This run uses the ASAP7 PDK with modified .lib files. The gates' delay, capacitance and power values were changed, so the results differ from those of the original ASAP7. The other PDK files (.lef, .gds, wire RC) are unchanged.

--- config.mk ---
export PLATFORM = asap7
export DESIGN_NAME = mips_hazard_scoreboard_flat
export DESIGN_NICKNAME = d
export VERILOG_FILES = /design/src/rtl/mips_pipeline_pkg.sv /design/src/rtl/mips_hazard_scoreboard_if.sv /design/src/rtl/mips_forward_select.sv /design/src/rtl/mips_hazard_scoreboard.sv /design/src/flat_wrapper.sv
export SDC_FILE = /design/constraint.sdc
export NUM_CORES = 1
export LEC_CHECK = 0
export ABC_AREA = 1
export BC_NLDM_LIB_FILES = /design/modified/asap7sc7p5t_AO_RVT_FF_nldm_211120.lib /design/modified/asap7sc7p5t_INVBUF_RVT_FF_nldm_220122.lib /design/modified/asap7sc7p5t_OA_RVT_FF_nldm_211120.lib /design/modified/asap7sc7p5t_SIMPLE_RVT_FF_nldm_211120.lib /design/modified/asap7sc7p5t_SEQ_RVT_FF_nldm_220123.lib
export BUFFER_PORTS_ARGS = -buffer_cell BUFx2_ASAP7_75t_R
export CAP_MARGIN = 20
export CORE_MARGIN = 1
export CORE_UTILIZATION = 40
export CORNER = BC
export CTS_CLUSTER_DIAMETER = 8
export CTS_CLUSTER_SIZE = 8
export DETAILED_ROUTE_END_ITERATION = 8
export GPL_TIMING_DRIVEN = 0
export SYNTH_ARGS = -nofsm -noshare
export SYNTH_HDL_FRONTEND = slang
export SYNTH_SLANG_ARGS = --single-unit
--- constraint.sdc ---
# times in ps, capacitances in fF
create_clock -name clock -period 260 [get_ports clock]
set_input_delay 78 -clock clock [delete_from_list [all_inputs] [get_ports clock]]
set_output_delay 78 -clock clock [all_outputs]
set_load 3 [all_outputs]
--- src/rtl/mips_pipeline_pkg.sv ---
// ---------------------------------------------------------------------------
// mips_pipeline_pkg
// Shared types for the MIPS five-stage pipeline hazard logic.
//   state_t     : hazard scoreboard states (RUN, LOAD_WAIT, MEM_WAIT)
//   fwd_sel_t   : Execute-stage operand source select
//   BUBBLE_COUNTER_WIDTH : width of the load-use bubble counter
// ---------------------------------------------------------------------------
package mips_pipeline_pkg;

    localparam int BUBBLE_COUNTER_WIDTH = 3;

    typedef enum logic [1:0] {
        RUN       = 2'd0,
        LOAD_WAIT = 2'd1,
        MEM_WAIT  = 2'd2
    } state_t;

    typedef enum logic [1:0] {
        FWD_REGFILE   = 2'b00,
        FWD_MEMORY    = 2'b01,
        FWD_WRITEBACK = 2'b10
    } fwd_sel_t;

endpackage

--- src/rtl/mips_hazard_scoreboard_if.sv ---
// ---------------------------------------------------------------------------
// mips_hazard_scoreboard_if
// Bundle of every pipeline-side signal seen by the hazard scoreboard.
//   master : the pipeline (drives stage addresses/enables, receives controls)
//   slave  : the scoreboard (receives stage info, drives enables/flushes,
//            forwarding selects and performance counters)
// ---------------------------------------------------------------------------
interface mips_hazard_scoreboard_if #(
    parameter int REG_ADDR_WIDTH = 5,
    parameter int COUNT_WIDTH    = 32
);
    // Decode stage
    logic [REG_ADDR_WIDTH-1:0] addressReadA_Decode;
    logic [REG_ADDR_WIDTH-1:0] addressReadB_Decode;
    logic                      useReadA_Decode;
    logic                      useReadB_Decode;
    logic                      enableJumpProgramCounter_Decode;
    // Execute stage
    logic [REG_ADDR_WIDTH-1:0] addressReadA_Execute;
    logic [REG_ADDR_WIDTH-1:0] addressReadB_Execute;
    logic                      enableReadDataMemory_Execute;
    logic [REG_ADDR_WIDTH-1:0] addressWriteRegisterFile_Execute;
    logic                      enableBranchProgramCounter_Execute;
    // MemoryAccess stage
    logic                      enableWriteRegisterFile_MemoryAccess;
    logic                      enableReadDataMemory_MemoryAccess;
    logic [REG_ADDR_WIDTH-1:0] addressWriteRegisterFile_MemoryAccess;
    logic                      dataMemoryRequest_MemoryAccess;
    logic                      dataMemoryReady;
    // WriteBack stage
    logic                      enableWriteRegisterFile_WriteBack;
    logic [REG_ADDR_WIDTH-1:0] addressWriteRegisterFile_WriteBack;
    // Controls back to the pipeline
    logic                      enableProgramCounter_HazardUnit;
    logic                      enableFetch_HazardUnit;
    logic                      enableDecode_HazardUnit;
    logic                      enableExecute_HazardUnit;
    logic                      enableMemoryAccess_HazardUnit;
    logic                      controlSignalSendNoOperation_HazardUnit;
    logic                      flushFetch_HazardUnit;
    logic                      flushDecode_HazardUnit;
    logic [1:0]                forwardA_HazardUnit;
    logic [1:0]                forwardB_HazardUnit;
    logic [COUNT_WIDTH-1:0]    stallCycleCount;
    logic [COUNT_WIDTH-1:0]    flushCount;

    modport master (
        output addressReadA_Decode, addressReadB_Decode, useReadA_Decode, useReadB_Decode,
               enableJumpProgramCounter_Decode,
               addressReadA_Execute, addressReadB_Execute, enableReadDataMemory_Execute,
               addressWriteRegisterFile_Execute, enableBranchProgramCounter_Execute,
               enableWriteRegisterFile_MemoryAccess, enableReadDataMemory_MemoryAccess,
               addressWriteRegisterFile_MemoryAccess, dataMemoryRequest_MemoryAccess,
               dataMemoryReady,
               enableWriteRegisterFile_WriteBack, addressWriteRegisterFile_WriteBack,
        input  enableProgramCounter_HazardUnit, enableFetch_HazardUnit, enableDecode_HazardUnit,
               enableExecute_HazardUnit, enableMemoryAccess_HazardUnit,
               controlSignalSendNoOperation_HazardUnit, flushFetch_HazardUnit,
               flushDecode_HazardUnit, forwardA_HazardUnit, forwardB_HazardUnit,
               stallCycleCount, flushCount
    );

    modport slave (
        input  addressReadA_Decode, addressReadB_Decode, useReadA_Decode, useReadB_Decode,
               enableJumpProgramCounter_Decode,
               addressReadA_Execute, addressReadB_Execute, enableReadDataMemory_Execute,
               addressWriteRegisterFile_Execute, enableBranchProgramCounter_Execute,
               enableWriteRegisterFile_MemoryAccess, enableReadDataMemory_MemoryAccess,
               addressWriteRegisterFile_MemoryAccess, dataMemoryRequest_MemoryAccess,
               dataMemoryReady,
               enableWriteRegisterFile_WriteBack, addressWriteRegisterFile_WriteBack,
        output enableProgramCounter_HazardUnit, enableFetch_HazardUnit, enableDecode_HazardUnit,
               enableExecute_HazardUnit, enableMemoryAccess_HazardUnit,
               controlSignalSendNoOperation_HazardUnit, flushFetch_HazardUnit,
               flushDecode_HazardUnit, forwardA_HazardUnit, forwardB_HazardUnit,
               stallCycleCount, flushCount
    );
endinterface

--- src/rtl/mips_forward_select.sv ---
// ---------------------------------------------------------------------------
// mips_forward_select
// Chooses the source of one Execute-stage operand.
//   i_addressSource              : Execute source register
//   i_enableWrite/Read/Address*_MemoryAccess : MemoryAccess producer
//   i_enableWrite/Address*_WriteBack         : WriteBack producer
//   o_forwardSelect              : FWD_MEMORY / FWD_WRITEBACK / FWD_REGFILE
// ---------------------------------------------------------------------------
module mips_forward_select
    import mips_pipeline_pkg::*;
#(
    parameter int REG_ADDR_WIDTH = 5
) (
    input  logic [REG_ADDR_WIDTH-1:0] i_addressSource,
    input  logic                      i_enableWrite_MemoryAccess,
    input  logic                      i_enableRead_MemoryAccess,
    input  logic [REG_ADDR_WIDTH-1:0] i_addressWrite_MemoryAccess,
    input  logic                      i_enableWrite_WriteBack,
    input  logic [REG_ADDR_WIDTH-1:0] i_addressWrite_WriteBack,
    output fwd_sel_t                  o_forwardSelect
);

    logic w_sourceNonZero;
    assign w_sourceNonZero = (i_addressSource != '0);

    // A load in MemoryAccess has no data yet (load-use stall covers it), so
    // only ALU results are forwarded from there. The younger producer wins.
    always_comb begin
        o_forwardSelect = FWD_REGFILE;
        if (i_enableWrite_MemoryAccess && !i_enableRead_MemoryAccess && w_sourceNonZero &&
            (i_addressWrite_MemoryAccess == i_addressSource)) begin
            o_forwardSelect = FWD_MEMORY;
        end else if (i_enableWrite_WriteBack && w_sourceNonZero &&
                     (i_addressWrite_WriteBack == i_addressSource)) begin
            o_forwardSelect = FWD_WRITEBACK;
        end
    end

endmodule

--- src/rtl/mips_hazard_scoreboard.sv ---
// ---------------------------------------------------------------------------
// mips_hazard_scoreboard
// Hazard and forwarding controller for the five-stage MIPS pipeline:
// load-use bubbles, data-memory freeze, branch/jump flushes, operand
// forwarding selects and saturating stall/flush counters.
//   clock        : pipeline clock
//   resetMachine : synchronous active-high reset
//   bus          : mips_hazard_scoreboard_if.slave (all stage signals)
// ---------------------------------------------------------------------------
module mips_hazard_scoreboard
    import mips_pipeline_pkg::*;
#(
    parameter int REG_ADDR_WIDTH   = 5,
    parameter int LOAD_USE_BUBBLES = 1,
    parameter int COUNT_WIDTH      = 32
) (
    input  logic                    clock,
    input  logic                    resetMachine,
    mips_hazard_scoreboard_if.slave bus
);

    localparam logic [BUBBLE_COUNTER_WIDTH-1:0] BUBBLE_INIT =
        BUBBLE_COUNTER_WIDTH'(LOAD_USE_BUBBLES - 1);
    localparam logic [BUBBLE_COUNTER_WIDTH-1:0] BUBBLE_ONE  = BUBBLE_COUNTER_WIDTH'(1);
    localparam bit                              MULTI_BUBBLE = (LOAD_USE_BUBBLES > 1);

    function automatic logic [COUNT_WIDTH-1:0] f_saturatingIncrement(
        input logic [COUNT_WIDTH-1:0] value
    );
        if (&value) return value;
        return value + {{(COUNT_WIDTH-1){1'b0}}, 1'b1};
    endfunction

    state_t                          r_state;
    state_t                          r_resumeState;
    logic [BUBBLE_COUNTER_WIDTH-1:0] r_bubbleCounter;
    logic [COUNT_WIDTH-1:0]          r_stallCycleCount;
    logic [COUNT_WIDTH-1:0]          r_flushCount;

    state_t                          w_nextState;
    state_t                          w_nextResumeState;
    state_t                          w_effectiveState;
    logic [BUBBLE_COUNTER_WIDTH-1:0] w_nextBubbleCounter;
    logic                            w_freeze;
    logic                            w_loadUse;
    logic                            w_hitA;
    logic                            w_hitB;
    logic                            w_enableFront;
    logic                            w_enableBack;
    logic                            w_noOperation;
    logic                            w_flushFetch;
    logic                            w_flushDecode;
    fwd_sel_t                        w_forwardA;
    fwd_sel_t                        w_forwardB;

    assign w_freeze = bus.dataMemoryRequest_MemoryAccess && !bus.dataMemoryReady;

    // MEM_WAIT releases in the same cycle ready arrives, so once the freeze
    // drops the block already behaves as the state it was parked in.
    assign w_effectiveState = (r_state == MEM_WAIT) ? r_resumeState : r_state;

    assign w_hitA = bus.useReadA_Decode &&
                    (bus.addressReadA_Decode == bus.addressWriteRegisterFile_Execute);
    assign w_hitB = bus.useReadB_Decode &&
                    (bus.addressReadB_Decode == bus.addressWriteRegisterFile_Execute);
    assign w_loadUse = bus.enableReadDataMemory_Execute &&
                       (bus.addressWriteRegisterFile_Execute != '0) && (w_hitA || w_hitB);

    always_comb begin
        w_enableFront       = 1'b1;   // PC, Fetch, Decode
        w_enableBack        = 1'b1;   // Execute, MemoryAccess
        w_noOperation       = 1'b0;
        w_flushFetch        = 1'b0;
        w_flushDecode       = 1'b0;
        w_nextState         = RUN;
        w_nextResumeState   = RUN;
        w_nextBubbleCounter = r_bubbleCounter;

        if (w_freeze) begin
            // Whole pipeline holds; remember where to resume, counter untouched.
            w_enableFront     = 1'b0;
            w_enableBack      = 1'b0;
            w_nextState       = MEM_WAIT;
            w_nextResumeState = w_effectiveState;
        end else if (bus.enableBranchProgramCounter_Execute) begin
            // Taken branch discards both younger instructions, including any
            // load-use consumer, so no bubble is needed.
            w_flushFetch        = 1'b1;
            w_flushDecode       = 1'b1;
            w_nextBubbleCounter = '0;
        end else if (w_effectiveState == LOAD_WAIT) begin
            w_enableFront = 1'b0;
            w_noOperation = 1'b1;
            if (r_bubbleCounter <= BUBBLE_ONE) begin
                w_nextBubbleCounter = '0;
            end else begin
                w_nextState         = LOAD_WAIT;
                w_nextBubbleCounter = r_bubbleCounter - BUBBLE_ONE;
            end
        end else if (w_loadUse) begin
            w_enableFront = 1'b0;
            w_noOperation = 1'b1;
            if (MULTI_BUBBLE) begin
                w_nextState         = LOAD_WAIT;
                w_nextBubbleCounter = BUBBLE_INIT;
            end
        end else begin
            // Jump only flushes when its Decode slot is actually advancing.
            w_flushFetch = bus.enableJumpProgramCounter_Decode;
        end
    end

    always_ff @(posedge clock) begin
        if (resetMachine) begin
            r_state           <= RUN;
            r_resumeState     <= RUN;
            r_bubbleCounter   <= '0;
            r_stallCycleCount <= '0;
            r_flushCount      <= '0;
        end else begin
            r_state         <= w_nextState;
            r_resumeState   <= w_nextResumeState;
            r_bubbleCounter <= w_nextBubbleCounter;
            if (!w_enableFront) begin
                r_stallCycleCount <= f_saturatingIncrement(r_stallCycleCount);
            end
            if (w_flushFetch || w_flushDecode) begin
                r_flushCount <= f_saturatingIncrement(r_flushCount);
            end
        end
    end

    mips_forward_select #(
        .REG_ADDR_WIDTH(REG_ADDR_WIDTH)
    ) u_forwardA (
        .i_addressSource            (bus.addressReadA_Execute),
        .i_enableWrite_MemoryAccess (bus.enableWriteRegisterFile_MemoryAccess),
        .i_enableRead_MemoryAccess  (bus.enableReadDataMemory_MemoryAccess),
        .i_addressWrite_MemoryAccess(bus.addressWriteRegisterFile_MemoryAccess),
        .i_enableWrite_WriteBack    (bus.enableWriteRegisterFile_WriteBack),
        .i_addressWrite_WriteBack   (bus.addressWriteRegisterFile_WriteBack),
        .o_forwardSelect            (w_forwardA)
    );

    mips_forward_select #(
        .REG_ADDR_WIDTH(REG_ADDR_WIDTH)
    ) u_forwardB (
        .i_addressSource            (bus.addressReadB_Execute),
        .i_enableWrite_MemoryAccess (bus.enableWriteRegisterFile_MemoryAccess),
        .i_enableRead_MemoryAccess  (bus.enableReadDataMemory_MemoryAccess),
        .i_addressWrite_MemoryAccess(bus.addressWriteRegisterFile_MemoryAccess),
        .i_enableWrite_WriteBack    (bus.enableWriteRegisterFile_WriteBack),
        .i_addressWrite_WriteBack   (bus.addressWriteRegisterFile_WriteBack),
        .o_forwardSelect            (w_forwardB)
    );

    assign bus.enableProgramCounter_HazardUnit         = w_enableFront;
    assign bus.enableFetch_HazardUnit                  = w_enableFront;
    assign bus.enableDecode_HazardUnit                 = w_enableFront;
    assign bus.enableExecute_HazardUnit                = w_enableBack;
    assign bus.enableMemoryAccess_HazardUnit           = w_enableBack;
    assign bus.controlSignalSendNoOperation_HazardUnit = w_noOperation;
    assign bus.flushFetch_HazardUnit                   = w_flushFetch;
    assign bus.flushDecode_HazardUnit                  = w_flushDecode;
    assign bus.forwardA_HazardUnit                     = w_forwardA;
    assign bus.forwardB_HazardUnit                     = w_forwardB;
    assign bus.stallCycleCount                         = r_stallCycleCount;
    assign bus.flushCount                              = r_flushCount;

endmodule

--- src/flat_wrapper.sv ---
// flat-port wrapper written by rule: the top's interface ports become plain ports
module mips_hazard_scoreboard_flat import mips_pipeline_pkg::*;
#(
    parameter int REG_ADDR_WIDTH   = 5,
    parameter int LOAD_USE_BUBBLES = 1,
    parameter int COUNT_WIDTH      = 32
)
  (clock, resetMachine, bus_addressReadA_Decode, bus_addressReadB_Decode, bus_useReadA_Decode, bus_useReadB_Decode, bus_enableJumpProgramCounter_Decode, bus_addressReadA_Execute, bus_addressReadB_Execute, bus_enableReadDataMemory_Execute, bus_addressWriteRegisterFile_Execute, bus_enableBranchProgramCounter_Execute, bus_enableWriteRegisterFile_MemoryAccess, bus_enableReadDataMemory_MemoryAccess, bus_addressWriteRegisterFile_MemoryAccess, bus_dataMemoryRequest_MemoryAccess, bus_dataMemoryReady, bus_enableWriteRegisterFile_WriteBack, bus_addressWriteRegisterFile_WriteBack, bus_enableProgramCounter_HazardUnit, bus_enableFetch_HazardUnit, bus_enableDecode_HazardUnit, bus_enableExecute_HazardUnit, bus_enableMemoryAccess_HazardUnit, bus_controlSignalSendNoOperation_HazardUnit, bus_flushFetch_HazardUnit, bus_flushDecode_HazardUnit, bus_forwardA_HazardUnit, bus_forwardB_HazardUnit, bus_stallCycleCount, bus_flushCount);
  mips_hazard_scoreboard_if #(.REG_ADDR_WIDTH(REG_ADDR_WIDTH), .COUNT_WIDTH(COUNT_WIDTH)) bus_i ();
  input  logic clock;
  input  logic resetMachine;
  input wire logic [$bits(bus_i.addressReadA_Decode)-1:0] bus_addressReadA_Decode;
  input wire logic [$bits(bus_i.addressReadB_Decode)-1:0] bus_addressReadB_Decode;
  input wire logic [$bits(bus_i.useReadA_Decode)-1:0] bus_useReadA_Decode;
  input wire logic [$bits(bus_i.useReadB_Decode)-1:0] bus_useReadB_Decode;
  input wire logic [$bits(bus_i.enableJumpProgramCounter_Decode)-1:0] bus_enableJumpProgramCounter_Decode;
  input wire logic [$bits(bus_i.addressReadA_Execute)-1:0] bus_addressReadA_Execute;
  input wire logic [$bits(bus_i.addressReadB_Execute)-1:0] bus_addressReadB_Execute;
  input wire logic [$bits(bus_i.enableReadDataMemory_Execute)-1:0] bus_enableReadDataMemory_Execute;
  input wire logic [$bits(bus_i.addressWriteRegisterFile_Execute)-1:0] bus_addressWriteRegisterFile_Execute;
  input wire logic [$bits(bus_i.enableBranchProgramCounter_Execute)-1:0] bus_enableBranchProgramCounter_Execute;
  input wire logic [$bits(bus_i.enableWriteRegisterFile_MemoryAccess)-1:0] bus_enableWriteRegisterFile_MemoryAccess;
  input wire logic [$bits(bus_i.enableReadDataMemory_MemoryAccess)-1:0] bus_enableReadDataMemory_MemoryAccess;
  input wire logic [$bits(bus_i.addressWriteRegisterFile_MemoryAccess)-1:0] bus_addressWriteRegisterFile_MemoryAccess;
  input wire logic [$bits(bus_i.dataMemoryRequest_MemoryAccess)-1:0] bus_dataMemoryRequest_MemoryAccess;
  input wire logic [$bits(bus_i.dataMemoryReady)-1:0] bus_dataMemoryReady;
  input wire logic [$bits(bus_i.enableWriteRegisterFile_WriteBack)-1:0] bus_enableWriteRegisterFile_WriteBack;
  input wire logic [$bits(bus_i.addressWriteRegisterFile_WriteBack)-1:0] bus_addressWriteRegisterFile_WriteBack;
  output wire logic [$bits(bus_i.enableProgramCounter_HazardUnit)-1:0] bus_enableProgramCounter_HazardUnit;
  output wire logic [$bits(bus_i.enableFetch_HazardUnit)-1:0] bus_enableFetch_HazardUnit;
  output wire logic [$bits(bus_i.enableDecode_HazardUnit)-1:0] bus_enableDecode_HazardUnit;
  output wire logic [$bits(bus_i.enableExecute_HazardUnit)-1:0] bus_enableExecute_HazardUnit;
  output wire logic [$bits(bus_i.enableMemoryAccess_HazardUnit)-1:0] bus_enableMemoryAccess_HazardUnit;
  output wire logic [$bits(bus_i.controlSignalSendNoOperation_HazardUnit)-1:0] bus_controlSignalSendNoOperation_HazardUnit;
  output wire logic [$bits(bus_i.flushFetch_HazardUnit)-1:0] bus_flushFetch_HazardUnit;
  output wire logic [$bits(bus_i.flushDecode_HazardUnit)-1:0] bus_flushDecode_HazardUnit;
  output wire logic [$bits(bus_i.forwardA_HazardUnit)-1:0] bus_forwardA_HazardUnit;
  output wire logic [$bits(bus_i.forwardB_HazardUnit)-1:0] bus_forwardB_HazardUnit;
  output wire logic [$bits(bus_i.stallCycleCount)-1:0] bus_stallCycleCount;
  output wire logic [$bits(bus_i.flushCount)-1:0] bus_flushCount;
  assign bus_i.addressReadA_Decode = bus_addressReadA_Decode;
  assign bus_i.addressReadB_Decode = bus_addressReadB_Decode;
  assign bus_i.useReadA_Decode = bus_useReadA_Decode;
  assign bus_i.useReadB_Decode = bus_useReadB_Decode;
  assign bus_i.enableJumpProgramCounter_Decode = bus_enableJumpProgramCounter_Decode;
  assign bus_i.addressReadA_Execute = bus_addressReadA_Execute;
  assign bus_i.addressReadB_Execute = bus_addressReadB_Execute;
  assign bus_i.enableReadDataMemory_Execute = bus_enableReadDataMemory_Execute;
  assign bus_i.addressWriteRegisterFile_Execute = bus_addressWriteRegisterFile_Execute;
  assign bus_i.enableBranchProgramCounter_Execute = bus_enableBranchProgramCounter_Execute;
  assign bus_i.enableWriteRegisterFile_MemoryAccess = bus_enableWriteRegisterFile_MemoryAccess;
  assign bus_i.enableReadDataMemory_MemoryAccess = bus_enableReadDataMemory_MemoryAccess;
  assign bus_i.addressWriteRegisterFile_MemoryAccess = bus_addressWriteRegisterFile_MemoryAccess;
  assign bus_i.dataMemoryRequest_MemoryAccess = bus_dataMemoryRequest_MemoryAccess;
  assign bus_i.dataMemoryReady = bus_dataMemoryReady;
  assign bus_i.enableWriteRegisterFile_WriteBack = bus_enableWriteRegisterFile_WriteBack;
  assign bus_i.addressWriteRegisterFile_WriteBack = bus_addressWriteRegisterFile_WriteBack;
  assign bus_enableProgramCounter_HazardUnit = bus_i.enableProgramCounter_HazardUnit;
  assign bus_enableFetch_HazardUnit = bus_i.enableFetch_HazardUnit;
  assign bus_enableDecode_HazardUnit = bus_i.enableDecode_HazardUnit;
  assign bus_enableExecute_HazardUnit = bus_i.enableExecute_HazardUnit;
  assign bus_enableMemoryAccess_HazardUnit = bus_i.enableMemoryAccess_HazardUnit;
  assign bus_controlSignalSendNoOperation_HazardUnit = bus_i.controlSignalSendNoOperation_HazardUnit;
  assign bus_flushFetch_HazardUnit = bus_i.flushFetch_HazardUnit;
  assign bus_flushDecode_HazardUnit = bus_i.flushDecode_HazardUnit;
  assign bus_forwardA_HazardUnit = bus_i.forwardA_HazardUnit;
  assign bus_forwardB_HazardUnit = bus_i.forwardB_HazardUnit;
  assign bus_stallCycleCount = bus_i.stallCycleCount;
  assign bus_flushCount = bus_i.flushCount;
  mips_hazard_scoreboard #(.REG_ADDR_WIDTH(REG_ADDR_WIDTH), .LOAD_USE_BUBBLES(LOAD_USE_BUBBLES), .COUNT_WIDTH(COUNT_WIDTH)) u_core (.clock(clock), .resetMachine(resetMachine), .bus(bus_i));
endmodule
--- asap7_excerpts/config.mk ---
# From asap7/config.mk (excerpt)
# A value set with ?= is a default, which the design's own settings replace.
export DONT_USE_CELLS          = *x1p*_ASAP7* *xp*_ASAP7*
export DONT_USE_CELLS          += SDF* ICG*
export IO_PLACER_H             ?= M4
export IO_PLACER_V             ?= M5
export MIN_ROUTING_LAYER       ?= M2
export MIN_CLK_ROUTING_LAYER   ?= M4
export MAX_ROUTING_LAYER       ?= M7
--- asap7_excerpts/tech.lef ---
# From asap7/lef/asap7_tech_1x_201209.lef (excerpt)
LAYER M2
  TYPE ROUTING ;
  DIRECTION HORIZONTAL ;
  WIDTH 0.018 ;
  PITCH 0.045 0.036 ;
END M2
LAYER M3
  TYPE ROUTING ;
  DIRECTION VERTICAL ;
  PITCH 0.036 ;
  WIDTH 0.018 ;
END M3
LAYER M4
  TYPE ROUTING ;
  DIRECTION HORIZONTAL ;
  PITCH 0.048 ;
  WIDTH 0.024 ;
END M4
LAYER M5
  TYPE ROUTING ;
  DIRECTION VERTICAL ;
  PITCH 0.048 ;
  WIDTH 0.024 ;
END M5
LAYER M6
  TYPE ROUTING ;
  DIRECTION HORIZONTAL ;
  PITCH 0.064 ;
  WIDTH 0.032 ;
END M6
LAYER M7
  TYPE ROUTING ;
  DIRECTION VERTICAL ;
  PITCH 0.064 ;
  WIDTH 0.032 ;
  TYPE ROUTING ;
  DIRECTION VERTICAL ;
END M7
# From asap7/lef/asap7sc7p5t_28_R_1x_220121a.lef (excerpt)
SITE asap7sc7p5t
  CLASS CORE ;
  SIZE 0.054 BY 0.270 ;
END asap7sc7p5t
--- asap7_excerpts/setRC.tcl ---
# From asap7/setRC.tcl (excerpt)
# Resistance in kohm and capacitance in fF, per um of wire. Final timing uses extracted values instead.
set_layer_rc -layer M2 -resistance 4.62311E-02 -capacitance 1.84542E-01
set_layer_rc -layer M3 -resistance 3.63251E-02 -capacitance 1.53955E-01
set_layer_rc -layer M4 -resistance 2.03083E-02 -capacitance 1.89434E-01
set_layer_rc -layer M5 -resistance 1.93005E-02 -capacitance 1.71593E-01
set_layer_rc -layer M6 -resistance 1.18619E-02 -capacitance 1.76146E-01
set_layer_rc -layer M7 -resistance 1.25311E-02 -capacitance 1.47030E-01
set_wire_rc -signal -resistance 3.23151E-02 -capacitance 1.73323E-01
set_wire_rc -clock -resistance 5.13971E-02 -capacitance 1.44549E-01
--- asap7_excerpts/modified/cells.lib ---
/* Modified .lib (not the original ASAP7 values) */
/* An excerpt, not the whole library; the values are the modified ones that the flow read. Cells:
   for some kinds of gate, the type with the most total area after synthesis of the first run. Some
   cells of the worst setup path after layout of the first run are included. Delay tables are given
   for some arcs of that path, cut to the rows and columns near its slews and loads. The other
   tables are samples, cut to their first index points. Units and nominal conditions, the same in
   each file, are given once. Everything else is left out. */
/* /design/modified/asap7sc7p5t_AO_RVT_FF_nldm_211120.lib (modified) */
library (asap7sc7p5t_AO_RVT_FF_nldm_211120) {
  delay_model : table_lookup;
  capacitive_load_unit (1,ff);
  leakage_power_unit : "1pW";
  time_unit : "1ps";
  voltage_unit : "1V";
  input_threshold_pct_fall : 50;
  input_threshold_pct_rise : 50;
  nom_voltage : 0.77;
  output_threshold_pct_fall : 50;
  output_threshold_pct_rise : 50;
  slew_lower_threshold_pct_fall : 10;
  slew_lower_threshold_pct_rise : 10;
  slew_upper_threshold_pct_fall : 90;
  slew_upper_threshold_pct_rise : 90;
  lu_table_template (delay_template_7x7_x1) {
    variable_1 : input_net_transition;
    variable_2 : total_output_net_capacitance;
  }
  cell (AOI21x1_ASAP7_75t_R) {
    area : 0.11664;
    leakage_power () {
      value : 37.9725;
    }
    pin (Y) {
      direction : output;
      function : "(!A1 * !B) + (!A2 * !B)";
      max_capacitance : 23.04;
      timing () {
        related_pin : "A1";
        timing_sense : negative_unate;
        timing_type : combinational;
        cell_rise (delay_template_7x7_x1) {
          index_1 ("5, 10");
          index_2 ("0.36, 0.72, 1.44");
          values ( \
            "4.77451, 5.6035, 7.183", \
            "5.52668, 6.44826, 8.05512" \
          );
        }
      }
    }
    pin (A1) {
      direction : input;
      capacitance : 0.867853;
    }
    pin (A2) {
      direction : input;
      capacitance : 0.762839;
    }
    pin (B) {
      direction : input;
      capacitance : 0.869134;
    }
  }
}
/* /design/modified/asap7sc7p5t_INVBUF_RVT_FF_nldm_220122.lib (modified) */
library (asap7sc7p5t_INVBUF_RVT_FF_nldm_211120) {
  lu_table_template (delay_template_7x7_x1) {
    variable_1 : input_net_transition;
    variable_2 : total_output_net_capacitance;
  }
  cell (BUFx2_ASAP7_75t_R) {
    area : 0.0729;
    leakage_power () {
      value : 40.8799;
    }
    pin (Y) {
      direction : output;
      function : "A";
      max_capacitance : 92.16;
      timing () {
        related_pin : "A";
        timing_sense : positive_unate;
        timing_type : combinational;
        cell_fall (delay_template_7x7_x1) {
          index_1 ("5, 10, 20, 40");
          index_2 ("1.44, 2.88, 5.76");
          values ( \
            "7.76916, 9.05119, 11.2642", \
            "8.71914, 10.0022, 12.1982", \
            "10.532, 11.8201, 14.0176", \
            "13.2896, 14.6527, 16.9252" \
          );
        }
      }
    }
    pin (A) {
      direction : input;
      capacitance : 0.444322;
    }
  }
  cell (BUFx4f_ASAP7_75t_R) {
    area : 0.11664;
    pin (Y) {
      direction : output;
      function : "A";
      max_capacitance : 184.32;
      timing () {
        related_pin : "A";
        timing_sense : positive_unate;
        timing_type : combinational;
        cell_fall (delay_template_7x7_x1) {
          index_1 ("5, 10");
          index_2 ("5.76, 11.52, 23.04");
          values ( \
            "8.7036, 10.8929, 14.9298", \
            "9.68472, 11.8699, 15.9149" \
          );
        }
      }
    }
    pin (A) {
      direction : input;
      capacitance : 0.839261;
    }
  }
  cell (INVx1_ASAP7_75t_R) {
    area : 0.04374;
    leakage_power () {
      value : 20.222;
    }
    pin (Y) {
      direction : output;
      function : "!A";
      max_capacitance : 46.08;
      timing () {
        related_pin : "A";
        timing_sense : negative_unate;
        timing_type : combinational;
        cell_rise (delay_template_7x7_x1) {
          index_1 ("5, 10, 20");
          index_2 ("0.72, 1.44, 2.88");
          values ( \
            "2.72847, 3.76594, 5.79746", \
            "3.50493, 4.64938, 6.67175", \
            "4.60376, 6.12394, 8.51938" \
          );
        }
      }
    }
    pin (A) {
      direction : input;
      capacitance : 0.683716;
    }
  }
  cell (INVx2_ASAP7_75t_R) {
    area : 0.05832;
    pin (Y) {
      direction : output;
      function : "!A";
      max_capacitance : 92.16;
      timing () {
        related_pin : "A";
        timing_sense : negative_unate;
        timing_type : combinational;
        cell_fall (delay_template_7x7_x1) {
          index_1 ("10, 20, 40");
          index_2 ("2.88, 5.76");
          values ( \
            "4.08114, 5.913", \
            "5.21819, 7.50003", \
            "6.69273, 9.73949" \
          );
        }
      }
    }
    pin (A) {
      direction : input;
      capacitance : 1.32045;
    }
  }
}
/* /design/modified/asap7sc7p5t_OA_RVT_FF_nldm_211120.lib (modified) */
library (asap7sc7p5t_OA_RVT_FF_nldm_211120) {
  lu_table_template (delay_template_7x7_x1) {
    variable_1 : input_net_transition;
    variable_2 : total_output_net_capacitance;
  }
  cell (OAI21x1_ASAP7_75t_R) {
    area : 0.11664;
    leakage_power () {
      value : 65.9337;
    }
    pin (Y) {
      direction : output;
      function : "(!A1 * !A2) + (!B)";
      max_capacitance : 46.08;
      timing () {
        related_pin : "A1";
        timing_sense : negative_unate;
        timing_type : combinational;
        cell_rise (delay_template_7x7_x1) {
          index_1 ("5, 10, 20");
          index_2 ("0.72, 1.44");
          values ( \
            "6.09928, 7.63203", \
            "7.30362, 8.81232", \
            "9.31352, 11.1796" \
          );
        }
      }
    }
    pin (A1) {
      direction : input;
      capacitance : 0.917015;
    }
    pin (A2) {
      direction : input;
      capacitance : 0.798401;
    }
    pin (B) {
      direction : input;
      capacitance : 1.02038;
    }
  }
}
/* /design/modified/asap7sc7p5t_SIMPLE_RVT_FF_nldm_211120.lib (modified) */
library (asap7sc7p5t_SIMPLE_RVT_FF_nldm_250407) {
  lu_table_template (delay_template_7x7) {
    variable_1 : input_net_transition;
    variable_2 : total_output_net_capacitance;
  }
  power_lut_template (power_template_7x7) {
    variable_1 : input_transition_time;
    variable_2 : total_output_net_capacitance;
  }
  cell (AND2x2_ASAP7_75t_R) {
    area : 0.08748;
    cell_leakage_power : 73.1116;
    leakage_power () {
      value : 73.1116;
    }
    pin (Y) {
      direction : output;
      function : "(A * B)";
      max_capacitance : 92.16;
      timing () {
        related_pin : "A";
        timing_sense : positive_unate;
        timing_type : combinational;
        cell_rise (delay_template_7x7) {
          index_1 ("5, 10");
          index_2 ("1.44, 2.88");
          values ( \
            "11.1414, 13.0492", \
            "11.8851, 13.791" \
          );
        }
      }
    }
    pin (A) {
      direction : input;
      capacitance : 0.531595;
    }
    pin (B) {
      direction : input;
      capacitance : 0.54239;
    }
  }
  cell (NAND2x1_ASAP7_75t_R) {
    area : 0.08748;
    cell_leakage_power : 35.0509;
    leakage_power () {
      value : 35.0509;
    }
    pin (Y) {
      direction : output;
      function : "(!A) + (!B)";
      max_capacitance : 46.08;
      timing () {
        related_pin : "A";
        timing_sense : negative_unate;
        timing_type : combinational;
        cell_rise (delay_template_7x7) {
          index_1 ("5, 10");
          index_2 ("0.72, 1.44");
          values ( \
            "4.26522, 5.36646", \
            "5.16669, 6.27451" \
          );
        }
      }
      timing () {
        related_pin : "B";
        timing_sense : negative_unate;
        timing_type : combinational;
        cell_fall (delay_template_7x7) {
          index_1 ("5, 10, 20");
          index_2 ("0.72, 1.44");
          values ( \
            "2.79379, 3.6353", \
            "3.41803, 4.42577", \
            "4.13956, 5.47727" \
          );
        }
      }
      internal_power () {
        related_pin : "B";
        rise_power (power_template_7x7) {
          index_1 ("5, 10");
          index_2 ("0.72, 1.44, 2.88");
          values ( \
            "0.230503, 0.252014, 0.271697", \
            "0.210232, 0.228896, 0.250604" \
          );
        }
      }
    }
    pin (A) {
      direction : input;
      capacitance : 0.873974;
    }
    pin (B) {
      direction : input;
      capacitance : 0.875246;
    }
  }
  cell (NAND2x2_ASAP7_75t_R) {
    area : 0.1458;
    pin (Y) {
      direction : output;
      function : "(!A) + (!B)";
      max_capacitance : 92.16;
      timing () {
        related_pin : "B";
        timing_sense : negative_unate;
        timing_type : combinational;
        cell_fall (delay_template_7x7) {
          index_1 ("5, 10, 20");
          index_2 ("5.76, 11.52, 23.04");
          values ( \
            "5.34622, 8.57687, 15.0003", \
            "6.17303, 9.41155, 15.8451", \
            "7.69126, 11.0981, 17.5471" \
          );
        }
      }
    }
    pin (A) {
      direction : input;
      capacitance : 1.70026;
    }
    pin (B) {
      direction : input;
      capacitance : 1.79963;
    }
  }
  cell (OR4x1_ASAP7_75t_R) {
    area : 0.10206;
    cell_leakage_power : 51.2176;
    leakage_power () {
      value : 51.2176;
    }
    pin (Y) {
      direction : output;
      function : "(A) + (B) + (C) + (D)";
      max_capacitance : 46.08;
      timing () {
        related_pin : "A";
        timing_sense : positive_unate;
        timing_type : combinational;
        cell_rise (delay_template_7x7) {
          index_1 ("5, 10, 20");
          index_2 ("0.72, 1.44");
          values ( \
            "9.56564, 11.5407", \
            "10.9324, 12.9098", \
            "12.8164, 14.8333" \
          );
        }
      }
    }
    pin (A) {
      direction : input;
      capacitance : 0.551821;
    }
    pin (B) {
      direction : input;
      capacitance : 0.515462;
    }
    pin (C) {
      direction : input;
      capacitance : 0.514361;
    }
    pin (D) {
      direction : input;
      capacitance : 0.529572;
    }
  }
  cell (XOR2x2_ASAP7_75t_R) {
    area : 0.16038;
    cell_leakage_power : 70.974;
    leakage_power () {
      value : 70.974;
    }
    pin (Y) {
      direction : output;
      function : "(A * !B) + (!A * B)";
      max_capacitance : 92.16;
      timing () {
        related_pin : "A";
        timing_sense : non_unate;
        timing_type : combinational;
        cell_rise (delay_template_7x7) {
          index_1 ("5, 10");
          index_2 ("1.44, 2.88, 5.76");
          values ( \
            "16.6643, 18.5294, 21.7042", \
            "17.7229, 19.5909, 22.7651" \
          );
        }
      }
      internal_power () {
        related_pin : "B";
        rise_power (power_template_7x7) {
          index_1 ("5, 10");
          index_2 ("1.44, 2.88, 5.76");
          values ( \
            "1.19456, 1.20703, 1.22762", \
            "1.18325, 1.19824, 1.21453" \
          );
        }
      }
    }
    pin (A) {
      direction : input;
      capacitance : 0.91616;
    }
    pin (B) {
      direction : input;
      capacitance : 0.995201;
    }
  }
}
/* /design/modified/asap7sc7p5t_SEQ_RVT_FF_nldm_220123.lib (modified) */
library (asap7sc7p5t_SEQ_RVT_FF_nldm_220123) {
  lu_table_template (delay_template_7x7) {
    variable_1 : input_net_transition;
    variable_2 : total_output_net_capacitance;
  }
  power_lut_template (passive_power_template_7x1) {
    variable_1 : input_transition_time;
  }
  cell (DFFHQNx1_ASAP7_75t_R) {
    area : 0.2916;
    leakage_power () {
      value : 103.982;
    }
    pin (QN) {
      direction : output;
      function : "IQN";
      max_capacitance : 46.08;
      timing () {
        related_pin : "CLK";
        timing_sense : non_unate;
        timing_type : rising_edge;
        cell_rise (delay_template_7x7) {
          index_1 ("5, 10, 20");
          index_2 ("0.72, 1.44, 2.88");
          values ( \
            "23.966, 26.3312, 30.1984", \
            "25.0827, 27.4197, 31.2913", \
            "26.9031, 29.2697, 33.1362" \
          );
        }
      }
    }
    pin (CLK) {
      direction : input;
      capacitance : 0.50635;
      internal_power () {
        when : "(!D * !QN)";
        fall_power (passive_power_template_7x1) {
          index_1 ("5, 10");
          values ( \
            "0.47446, 0.47063" \
          );
        }
      }
    }
    pin (D) {
      direction : input;
      capacitance : 0.602709;
    }
    ff (IQN,IQNN) {
      clocked_on : "CLK";
      next_state : "!D";
    }
  }
}
(results with the modified .lib)
# Yosys cells after proc, flatten, opt, wreduce, memory -nomap -nowiden
# Index checks and enable logic that the tools add are counted.
# W data, S select, Z words.
[word_totals]
regBits = 71
latch_bits = 0
ram_bits = 0
rom_bits = 0
input_bits = 47
output_inout_bits = 76
memories = 0
[classes]
n_addsub = 3
mul = 0
div_mod_pow = 0
magnitude_cmp = 1
eq_ne = 10
shifts = 0
mux = 35
n_bitwise = 3
n_reduce_logical = 29
[op_table]
columns = ["op", "count"]
rows = [
  ["$add A32 B1 Y32 const B", 2],
  ["$mux W32", 2],
  ["$reduce_and A32 Y1", 2],
  ["$eq A5 B5 Y1", 6],
  ["$mux W1", 22],
  ["$mux W2", 8],
  ["$reduce_bool A5 Y1", 3],
  ["$logic_and A1 B1 Y1", 14],
  ["$mux W3", 3],
  ["$reduce_and A2 Y1", 3],
  ["$ne A2 B2 Y1 const B", 2],
  ["$reduce_or A4 Y1", 1],
  ["$le A3 B1 Y1 const B", 1],
  ["$not A1 Y1", 3],
  ["$sub A3 B1 Y3 const B", 1],
  ["$eq A2 B1 Y1 const B", 1],
  ["$eq A2 B2 Y1 const B", 1],
  ["$logic_not A1 Y1", 2],
  ["$logic_or A1 B1 Y1", 2],
  ["$reduce_bool A2 Y1", 1],
  ["$reduce_or A2 Y1", 1],
]

# Logic depth before layout (Yosys ltp)
# Gate-level depths: netlist of the first run.
[depth]
ltp_word = 13
ltp_mapped = 19
depth_no_buf = 18

# Cells and area by module
# From an unflattened synthesis of the first run, not the netlist that was laid out.
[hier_totals]
hier_cells = 885
hier_area_um2 = 95.178
[by_module_without_submodules]
columns = ["module", "n_inst", "cells_per_inst", "area_each_um2", "seq_area_each_um2"]
rows = [
  ["mips_hazard_scoreboard", 1, 755, 84.039, 20.704],
  ["mips_forward_select", 2, 65, 5.570, 0.000],
]

# Least setup slack after synthesis of the first run
# Ideal clock, no wire load.
[synth_path]
path_kind = "input -> output"
start = "input port bus_addressWriteRegisterFile_Execute[0]"
end = "output port bus_flushFetch_HazardUnit"
t_arrival_ps = 149.0
required_time_ps = 182.0
path_slack_ps = 33.0
path_stages = 8
n_path_buf = 1
path_cell_list = "OR2x2 > OA21x2 > NAND2x1 > NAND2x1 > NAND2x2 > NAND3x1 > INVx1 > BUFx3"
[synth_between]
elab_chain_len = 8
elab_cells_between_ends = 12
classes_between = "2 x eq/ne; 4 x mux; 6 x reduce/logical"
[synth_rtl]
columns = ["item", "line", "text"]
rows = [
  ["from (decl)", "flat_wrapper.sv:20", "input wire logic [$bits(bus_i.addressWriteRegisterFile_Execute)-1:0] bus_addressWriteRegisterFile_Execute;"],
  ["$eq A5 B5 Y1, on equally long branches", "mips_hazard_scoreboard.sv:63, mips_hazard_scoreboard.sv:65", ""],
  ["$logic_and A1 B1 Y1, on equally long branches", "mips_hazard_scoreboard.sv:62, mips_hazard_scoreboard.sv:64", ""],
  ["$logic_or A1 B1 Y1", "mips_hazard_scoreboard.sv:67", "(bus.addressWriteRegisterFile_Execute != '0) && (w_hitA || w_hitB);"],
  ["$logic_and A1 B1 Y1 (*)", "mips_hazard_scoreboard.sv:67", ""],
  ["$mux W1 (*)", "mips_hazard_scoreboard.sv:100", "end else if (w_loadUse) begin"],
  ["$mux W1 (*)", "mips_hazard_scoreboard.sv:91", "end else if (w_effectiveState == LOAD_WAIT) begin"],
  ["$mux W1 (*)", "mips_hazard_scoreboard.sv:85", "end else if (bus.enableBranchProgramCounter_Execute) begin"],
  ["$mux W1 (*)", "mips_hazard_scoreboard.sv:79", "if (w_freeze) begin"],
  ["to (decl)", "flat_wrapper.sv:35", "output wire logic [$bits(bus_i.flushFetch_HazardUnit)-1:0] bus_flushFetch_HazardUnit;"],
]
# Every way passes the cells marked *; elsewhere a longest branch is shown, timed or not.

# Worst setup path in the final report of the first run
[layout_path]
start = "input port bus_addressWriteRegisterFile_Execute[4]"
end = "output port bus_flushFetch_HazardUnit"
# Same word-level chain as after synthesis.

# The excerpt's cells in the synthesized netlist of the first run
[synth_cells_by_type]
columns = ["lib_cell", "count", "area_um2"]
rows = [
  ["DFFHQNx1", 71, 20.704],
  ["NAND2x1", 196, 17.146],
  ["XOR2x2", 58, 9.302],
  ["AOI21x1", 70, 8.165],
  ["INVx1", 171, 7.480],
  ["OR4x1", 21, 2.143],
  ["OAI21x1", 13, 1.516],
  ["INVx2", 23, 1.341],
  ["BUFx2", 15, 1.094],
  ["NAND2x2", 6, 0.875],
  ["AND2x2", 3, 0.262],
  ["BUFx4f", 1, 0.117],
  ["types not in the excerpt (14)", 154, 21.870],
  ["total", 802, 92.014],
]

# Cell delays on the worst setup path of the routed design of the first run
# With extracted wires. A load is pins plus wire; the timer also models wire resistance, so a delay can differ from the table's value at that load.
[layout_launch]
path_kind = "input -> output"
input_arrival_ps = 78.0
[layout_arcs]
columns = ["lib_cell", "pins", "edge_in_out", "input_wire_delay_ps", "input_slew_ps", "fanout", "load_fF", "cell_delay_ps"]
rows = [
  ["BUFx2", "A->Y", "fall->fall", 0.0, 0.1, 3, 3.18, 8.3],
  ["INVx1", "A->Y", "fall->rise", 0.2, 6.7, 2, 2.11, 5.0],
  ["NAND2x1", "A->Y", "rise->fall", 0.1, 7.8, 1, 0.96, 3.7],
  ["NAND2x1", "B->Y", "fall->rise", 0.1, 4.0, 1, 0.98, 3.6],
  ["NAND2x1", "A->Y", "rise->fall", 0.1, 5.8, 1, 0.92, 3.4],
  ["INVx1", "A->Y", "fall->rise", 0.1, 4.3, 1, 1.18, 3.2],
  ["NAND3x1", "B->Y", "rise->fall", 0.1, 4.7, 1, 0.89, 3.7],
  ["NAND2x1", "A->Y", "fall->rise", 0.1, 4.8, 1, 0.93, 4.5],
  ["NAND2x1", "B->Y", "rise->fall", 0.1, 5.7, 1, 0.95, 3.1],
  ["NAND2x1", "B->Y", "fall->rise", 0.1, 4.0, 2, 2.67, 6.2],
  ["NAND2x2", "B->Y", "rise->fall", 0.2, 11.6, 6, 6.13, 6.0],
  ["NAND3x1", "A->Y", "fall->rise", 1.5, 11.3, 4, 4.66, 10.7],
  ["INVx2", "A->Y", "rise->fall", 1.0, 21.3, 5, 4.45, 6.3],
  ["BUFx4f", "A->Y", "fall->fall", 0.4, 9.1, 10, 13.04, 11.2],
  ["BUFx2", "A->Y", "fall->fall", 1.6, 13.4, 1, 3.40, 10.8],
]
[layout_path_end]
t_arrival_ps = 173.8
required_time_ps = 182.0
path_slack_ps = 8.2

(results with the modified .lib)
==> flow_summary.json, run 1 <==
{
  "cts_sinks": 71,
  "worstSetupStartpointType": "input port",
  "powerDensity_nw_per_um2": 6680,
  "cts_htree_levels": 3,
  "path_max_fanout": 10,
  "worst_pin_slew_ps": 35.2,
  "cp.arrival_ps": 174,
  "peakVddDrop_mv": 2.74,
  "first_iter_violations": 64,
  "gp_congestion": 0.555,
  "cts_made_buffers": 9,
  "drive_gt1_share_pct": 30.7,
  "hold_class": "reg -> reg",
  "synth_area_um2": 92.0,
  "hold_buffers": 0,
  "ys_warn_count": 1,
  "grt_max_degree": 13,
  "antenna_cells": 0,
  "critical_path_class": "in -> out",
  "drc": 0,
  "syn2layout_area_growth_pct": 15.6,
  "final_nets": 982,
  "setup_tns_ps": 0,
  "drtAntennaViolNets": 0,
  "syn_nets": 849,
  "ff2ff_setup_slack_ps": 121,
  "io_pins": 123,
  "drv_cap": 0,
  "p_leak_nw": 37.5,
  "grt_pass1_wl_mm": 2.86,
  "path_cells": "BUFx2 > INVx1 > NAND2x1 > NAND2x1 > NAND2x1 > INVx1 > NAND3x1 > NAND2x1 > NAND2x1 > NAND2x1 > NAND2x2 > NAND3x1 > INVx2 > BUFx4f > BUFx2",
  "drv_slew": 0,
  "fin_skew_ps": 2.58,
  "synth_area_leaders": "DFFHQNx1, NAND2x1, NAND3x1, XOR2x2, AOI21x1",
  "first_pass_iters": 4,
  "slowest_stage": "BUFx4f",
  "clk-insertion-delay-late_ps": 27,
  "synth_top_area_cell": "DFFHQNx1",
  "clk_pin_slew_ps": 10,
  "fmax_ghz": 3.97,
  "hold_viol": 0,
  "wl_per_cell_um": 1.68,
  "grt-ovfl-total": 0,
  "setup_viol": 0,
  "relSlewSlack_pct": 89.0,
  "endpoint_kind": "primary output",
  "grt_pass1_vias": 5991,
  "period_share_pct": 96.8,
  "pre_cts_ws_ps": 3.35,
  "final_common_cell": "NAND2x1",
  "outcome": "complete, no violations",
  "routed_wirelength_mm": 1.77,
  "layout_common_cells": "NAND2x1, INVx1, BUFx2",
  "core_area_um2": 225,
  "via_per_inst": 5.93,
  "dieWidth_um": 17.2,
  "critPathBufInv": 6,
  "slowest_delay_ps": 11,
  "avgSynthCellArea_um2": 0.115,
  "cts_tree": "done",
  "synthDistinctLibCells": 26,
  "die_h_um": 17.2,
  "clock-root-buffer": "BUFx4",
  "track_usage_pct": 7.43,
  "synth_top_area_share_pct": 22.5,
  "cp_data_required_time_ps": 182,
  "row_count": 55,
  "synthCells": 802,
  "dp_hpwl_mm": 1.44,
  "die-area_um2": 295,
  "min_period_ps": 252,
  "io_buffer_count": 122,
  "clockBufferDepth": 2,
  "layout_setup_ws_ps": 8.25,
  "start_util_pct": 41.0,
  "num_vias": 6226,
  "path_common_cell": "NAND2x1",
  "ys_seq_area_share_pct": 22.5,
  "rsz0062_at_grt": "no",
  "crit_family": "simple AND/OR/NAND/NOR gates",
  "synth_seq_cells": 71
}
report_power, final:
part	leakage (nW)	internal, mW	switching (mW)
clock network	0.934	0.143	0.161
logic	28.5	0.0522	0.0784
registers	8.07	0.272	0.00394
sequential cells by signal (all words and copies together) (netlist names):
signal,flops
u_core.bus.flushCount,32
u_core.r_bubbleCounter,3
u_core.r_resumeState,2
u_core.r_state,2
u_core.bus.stallCycleCount,32
synthesized netlist by cell type (all sizes together):
cell type / number
NAND3: 93
AOI21: 70
AND2: 3
BUF: 30
OR4: 21
OR3: 1
INV: 205
OA21: 1
XOR2: 58
OR5: 3
OAI21: 13
OR2: 11
OA211: 1
XNOR2: 7
AO21: 11
AND3: 1
DFFHQN: 71
NAND2: 202
cell families after synthesis:
kind of cell | count (synthesis) | synth area share [%]
buffers and inverters | 235 | 13.4
XOR/XNOR | 65 | 11.4
flip-flops | 71 | 22.5
AO/OA/AOI/OAI | 96 | 11.8
AND/OR/NAND/NOR | 335 | 40.9
worst reg2reg max path, stage by stage (launching register included):
cell and delay, ps:
DFFHQNx1 33, INVx2 6, NAND2x2 5, INVx1 4, NAND2x2 6, INVx3 5, NAND3x2 6, INVx3 4
NAND3x2 6, INVx3 5, NAND3x2 7, INVx3 5, NAND2x2 6, BUFx6f 10, BUFx6f 12, NAND3x1 7
AOI21x1 6
per-stage QoR:
| stage | hold WS, ps | instance area (um^2) | total power, mW | utilization [%] | instances |
|---|---|---|---|---|---|
| after detailed placement | 24.7 | 104 | 0.416 | 46.4 | 1034 |
| after global routing | 25.8 | 106 | 0.739 | 47.4 | 1050 |
| after CTS | 24.8 | 106 | 0.718 | 47.4 | 1050 |
| after global placement | 24.4 | 104 | 0.415 | 46.4 | 1034 |
| after floorplan | 23.9 | 92.0 | 0.380 | - | 802 |
| final | 24.6 | 106 | 0.711 | 47.4 | 1050 |
path summary, 6_finish.rpt:
kind	start	endpoint	cells past startpoint
worst max-delay path	bus_addressWriteRegisterFile_Execute[4]	bus_flushFetch_HazardUnit	15
worst min-delay path	u_core.bus.stallCycleCount[31]	u_core.bus.stallCycleCount[31]	1
worst max register to register	u_core.bus.flushCount[0]	u_core.bus.flushCount[19]	16
worst min register to register	u_core.bus.stallCycleCount[31]	u_core.bus.stallCycleCount[31]	1
final cells by class:
class / instances / area, um^2
buffer: 30 / 2.71
clock buffer: 13 / 1.97
clock inverter: 3 / 0.262
fill: 1259 / 118
inverter: 205 / 9.64
multi-input combinational: 496 / 59.0
sequential: 71 / 20.7
tap: 110 / 3.21
timing repair buffer: 122 / 8.89
layer usage:
metal | up-vias | track usage, % | share of wire (%) | wire [um]
M1 | 2669 | - | - | -
M2 | 3232 | 17.7 | 43 | 767
M3 | 256 | 13.6 | 45 | 795
M4 | 69 | 2.94 | 8.7 | 154
M5 | 0 | 2.18 | 2.7 | 47
M6 | 0 | 0 | 0 | 0
M7 | - | 0 | 0 | 0
timing repair:
item,4_1_cts,5_1_grt
resized for setup,0,2
setup buffers,0,0
setup endpoints to repair,0,1
No activity file was read; power rests on OpenSTA's default activity.
==> run 2: changes to the inputs <==
- GPL_TIMING_DRIVEN: 0 -> 1
- SYNTH_HIERARCHICAL: default -> 1
- SYNTH_MINIMUM_KEEP_SIZE: default -> 0
(results with the modified .lib)
==> flow_summary.json, run 2 <==
{
  "outcome": "complete, no violations",
  "critical_path_class": "in -> out",
  "final_nets": 1042,
  "path_cells": "BUFx2 > XNOR2x2 > NAND2x1 > INVx1 > NAND3x1 > NAND2x1 > NAND2x1 > NAND2x1 > NAND2x1 > AO21x1 > INVx1 > BUFx2",
  "post_dp_cell_area_um2": 105,
  "ff2ff_setup_slack_ps": 101,
  "min_period_ps": 236,
  "die-area_um2": 304,
  "grt_pass1_wl_mm": 2.76,
  "first_iter_violations": 97,
  "drc": 0,
  "cts_sinks": 71,
  "cts_made_buffers": 9,
  "wl_per_cell_um": 1.51,
  "routed_wirelength_mm": 1.68,
  "p_leak_nw": 37.9,
  "routedLengthm2_um": 672,
  "antenna_cells": 0,
  "io_buffer_count": 122,
  "synth_seq_cells": 71,
  "drive_gt1_share_pct": 26.4,
  "clk-insertion-delay-late_ps": 28,
  "drv_slew": 0,
  "rsz0062_at_grt": "no",
  "yosysMostFrequentCell": "NAND2x1",
  "synth_top_area_cell": "NAND2x1",
  "m3_length_um": 806,
  "grt-ovfl-total": 0,
  "drtAntennaViolNets": 0,
  "powerDensity_nw_per_um2": 7450,
  "setup_viol": 0,
  "final_common_cell": "NAND2x1",
  "hold_viol": 0,
  "synthDistinctLibCells": 24,
  "row_count": 56,
  "dp_hpwl_mm": 1.31,
  "drv_cap": 0,
  "period_share_pct": 90.7,
  "path_max_fanout": 4,
  "worst_pin_slew_ps": 84.5,
  "fmax_ghz": 4.24,
  "setup_tns_ps": 0,
  "hp-start": "u_core/bus.stallCycleCount[31]",
  "timing.rr.start": "u_core/bus.flushCount[0]",
  "io_pins": 123,
  "hold_depth": 1,
  "slowest_stage": "XNOR2x2",
  "fin_skew_ps": 2.84,
  "slowest_delay_ps": 17,
  "synthCells": 885,
  "layout.cells.non_filler": 1112,
  "cts_setup_buffers": 0,
  "relSlewSlack_pct": 73.6,
  "cp.arrival_ps": 158,
  "synth_area_um2": 95.2,
  "rr_endpoint": "u_core/bus.flushCount[13]",
  "clock-root-buffer": "BUFx4",
  "r2r.worst_path.cells": 16,
  "clk_pin_slew_ps": 11,
  "num_vias": 6333,
  "pre_cts_ws_ps": 24.0,
  "start_util_pct": 40.9,
  "peakVddDrop_mv": 3.86,
  "fin_area_um2": 109,
  "cts_htree_levels": 3,
  "via_per_inst": 5.70,
  "die_h_um": 17.4,
  "synth_top_area_share_pct": 25.3,
  "whs_endpoint": "u_core/bus.stallCycleCount[31]",
  "hold_ws_ps": 24.7,
  "gp_congestion": 0.527,
  "ys_top_cells_by_count": "NAND2x1, INVx1, NAND3x1",
  "track_usage_pct": 6.97,
  "crit_family": "simple AND/OR/NAND/NOR gates",
  "syn_nets": 932,
  "hold_buffers": 0,
  "core_area_um2": 233,
  "syn2layout_area_growth_pct": 14.3,
  "wl_m4_um": 118,
  "synth_area_leaders": "NAND2x1, DFFHQNx1, NAND3x1, INVx1, AOI21x1",
  "dpl.cell_count": 1096,
  "layout_common_cells": "NAND2x1, INVx1, BUFx2",
  "avgSynthCellArea_um2": 0.108,
  "critPathBufInv": 4,
  "path_common_cell": "NAND2x1",
  "layout_setup_ws_ps": 24.3,
  "hold_class": "reg -> reg",
  "first_pass_iters": 4,
  "finalCoreUtilization_pct": 46.7,
  "endpoint_kind": "primary output",
  "async_reset_ff_share_pct": 0,
  "ys_warn_count": 35,
  "cts_tree": "done",
  "cp_data_required_time_ps": 182,
  "dieWidth_um": 17.4,
  "ys.flop_type": "DFFHQNx1",
  "worstSetupStartpointType": "input port",
  "clockBufferDepth": 2,
  "ys_seq_area_share_pct": 21.8,
  "post_cts_resized": 0,
  "grt_max_degree": 36,
  "p_total_mw": 0.810,
  "grt_pass1_vias": 6212
}
## run 2: changes by cell type in the layout (fill, tap and decap cells not counted), sizes merged, moves of 5 or more
cell,change
XOR2,-10
INV,+45
NAND3,-16
OR2,-5
NAND2,+90
BUF,-24
AO21,-7
XNOR2,+5
OR4,-10
## run 2: worst max-delay path by stage
stage / depth (start not counted) / slack [ps] / to / from
after floorplan: 11 / 32 / bus_flushFetch_HazardUnit / bus_addressReadB_Decode[2]
after global placement: 12 / 24 / bus_controlSignalSendNoOperation_HazardUnit / bus_addressWriteRegisterFile_Execute[2]
after detailed placement: 12 / 24 / bus_controlSignalSendNoOperation_HazardUnit / bus_addressWriteRegisterFile_Execute[2]
after CTS: 12 / 24 / bus_controlSignalSendNoOperation_HazardUnit / bus_addressWriteRegisterFile_Execute[2]
after global routing: 12 / 20 / bus_controlSignalSendNoOperation_HazardUnit / bus_addressWriteRegisterFile_Execute[2]
final: 12 / 24 / bus_controlSignalSendNoOperation_HazardUnit / bus_addressWriteRegisterFile_Execute[2]
## run 2: logic make-up after synthesis
group / after synthesis / synth area share, %
flops: 71 / 21.8
buf+inv: 279 / 14.8
compound gates: 86 / 10.4
simple gates: 389 / 42.9
xor+xnor: 60 / 10.2
## run 2: metal layers
layer	vias to the layer above	track usage, %	part of all wire, %
M1	2777	-	-
M2	3246	15.1	40
M3	222	13.9	48
M4	88	2.49	7.0
M5	0	2.45	4.9
M6	0	0	0
M7	-	0	0
## run 2: final cells by class
class                           instances  area [um^2]
Clock inverter                          2        0.204
Timing Repair Buffer                  127         9.39
Sequential cell                        71         20.7
Tap cell                              112         3.27
Multi-Input combinational cell        535         60.4
Clock buffer                           14         3.11
Inverter                              251         11.7
Fill cell                            1326          124
## run 2: where the power goes
| group | internal (mW) | total, mW | switching, mW |
|---|---|---|---|
| Clock | 0.238 | 0.408 | 0.170 |
| Sequential | 0.271 | 0.274 | 0.00295 |
| Combinational | 0.0420 | 0.129 | 0.0869 |
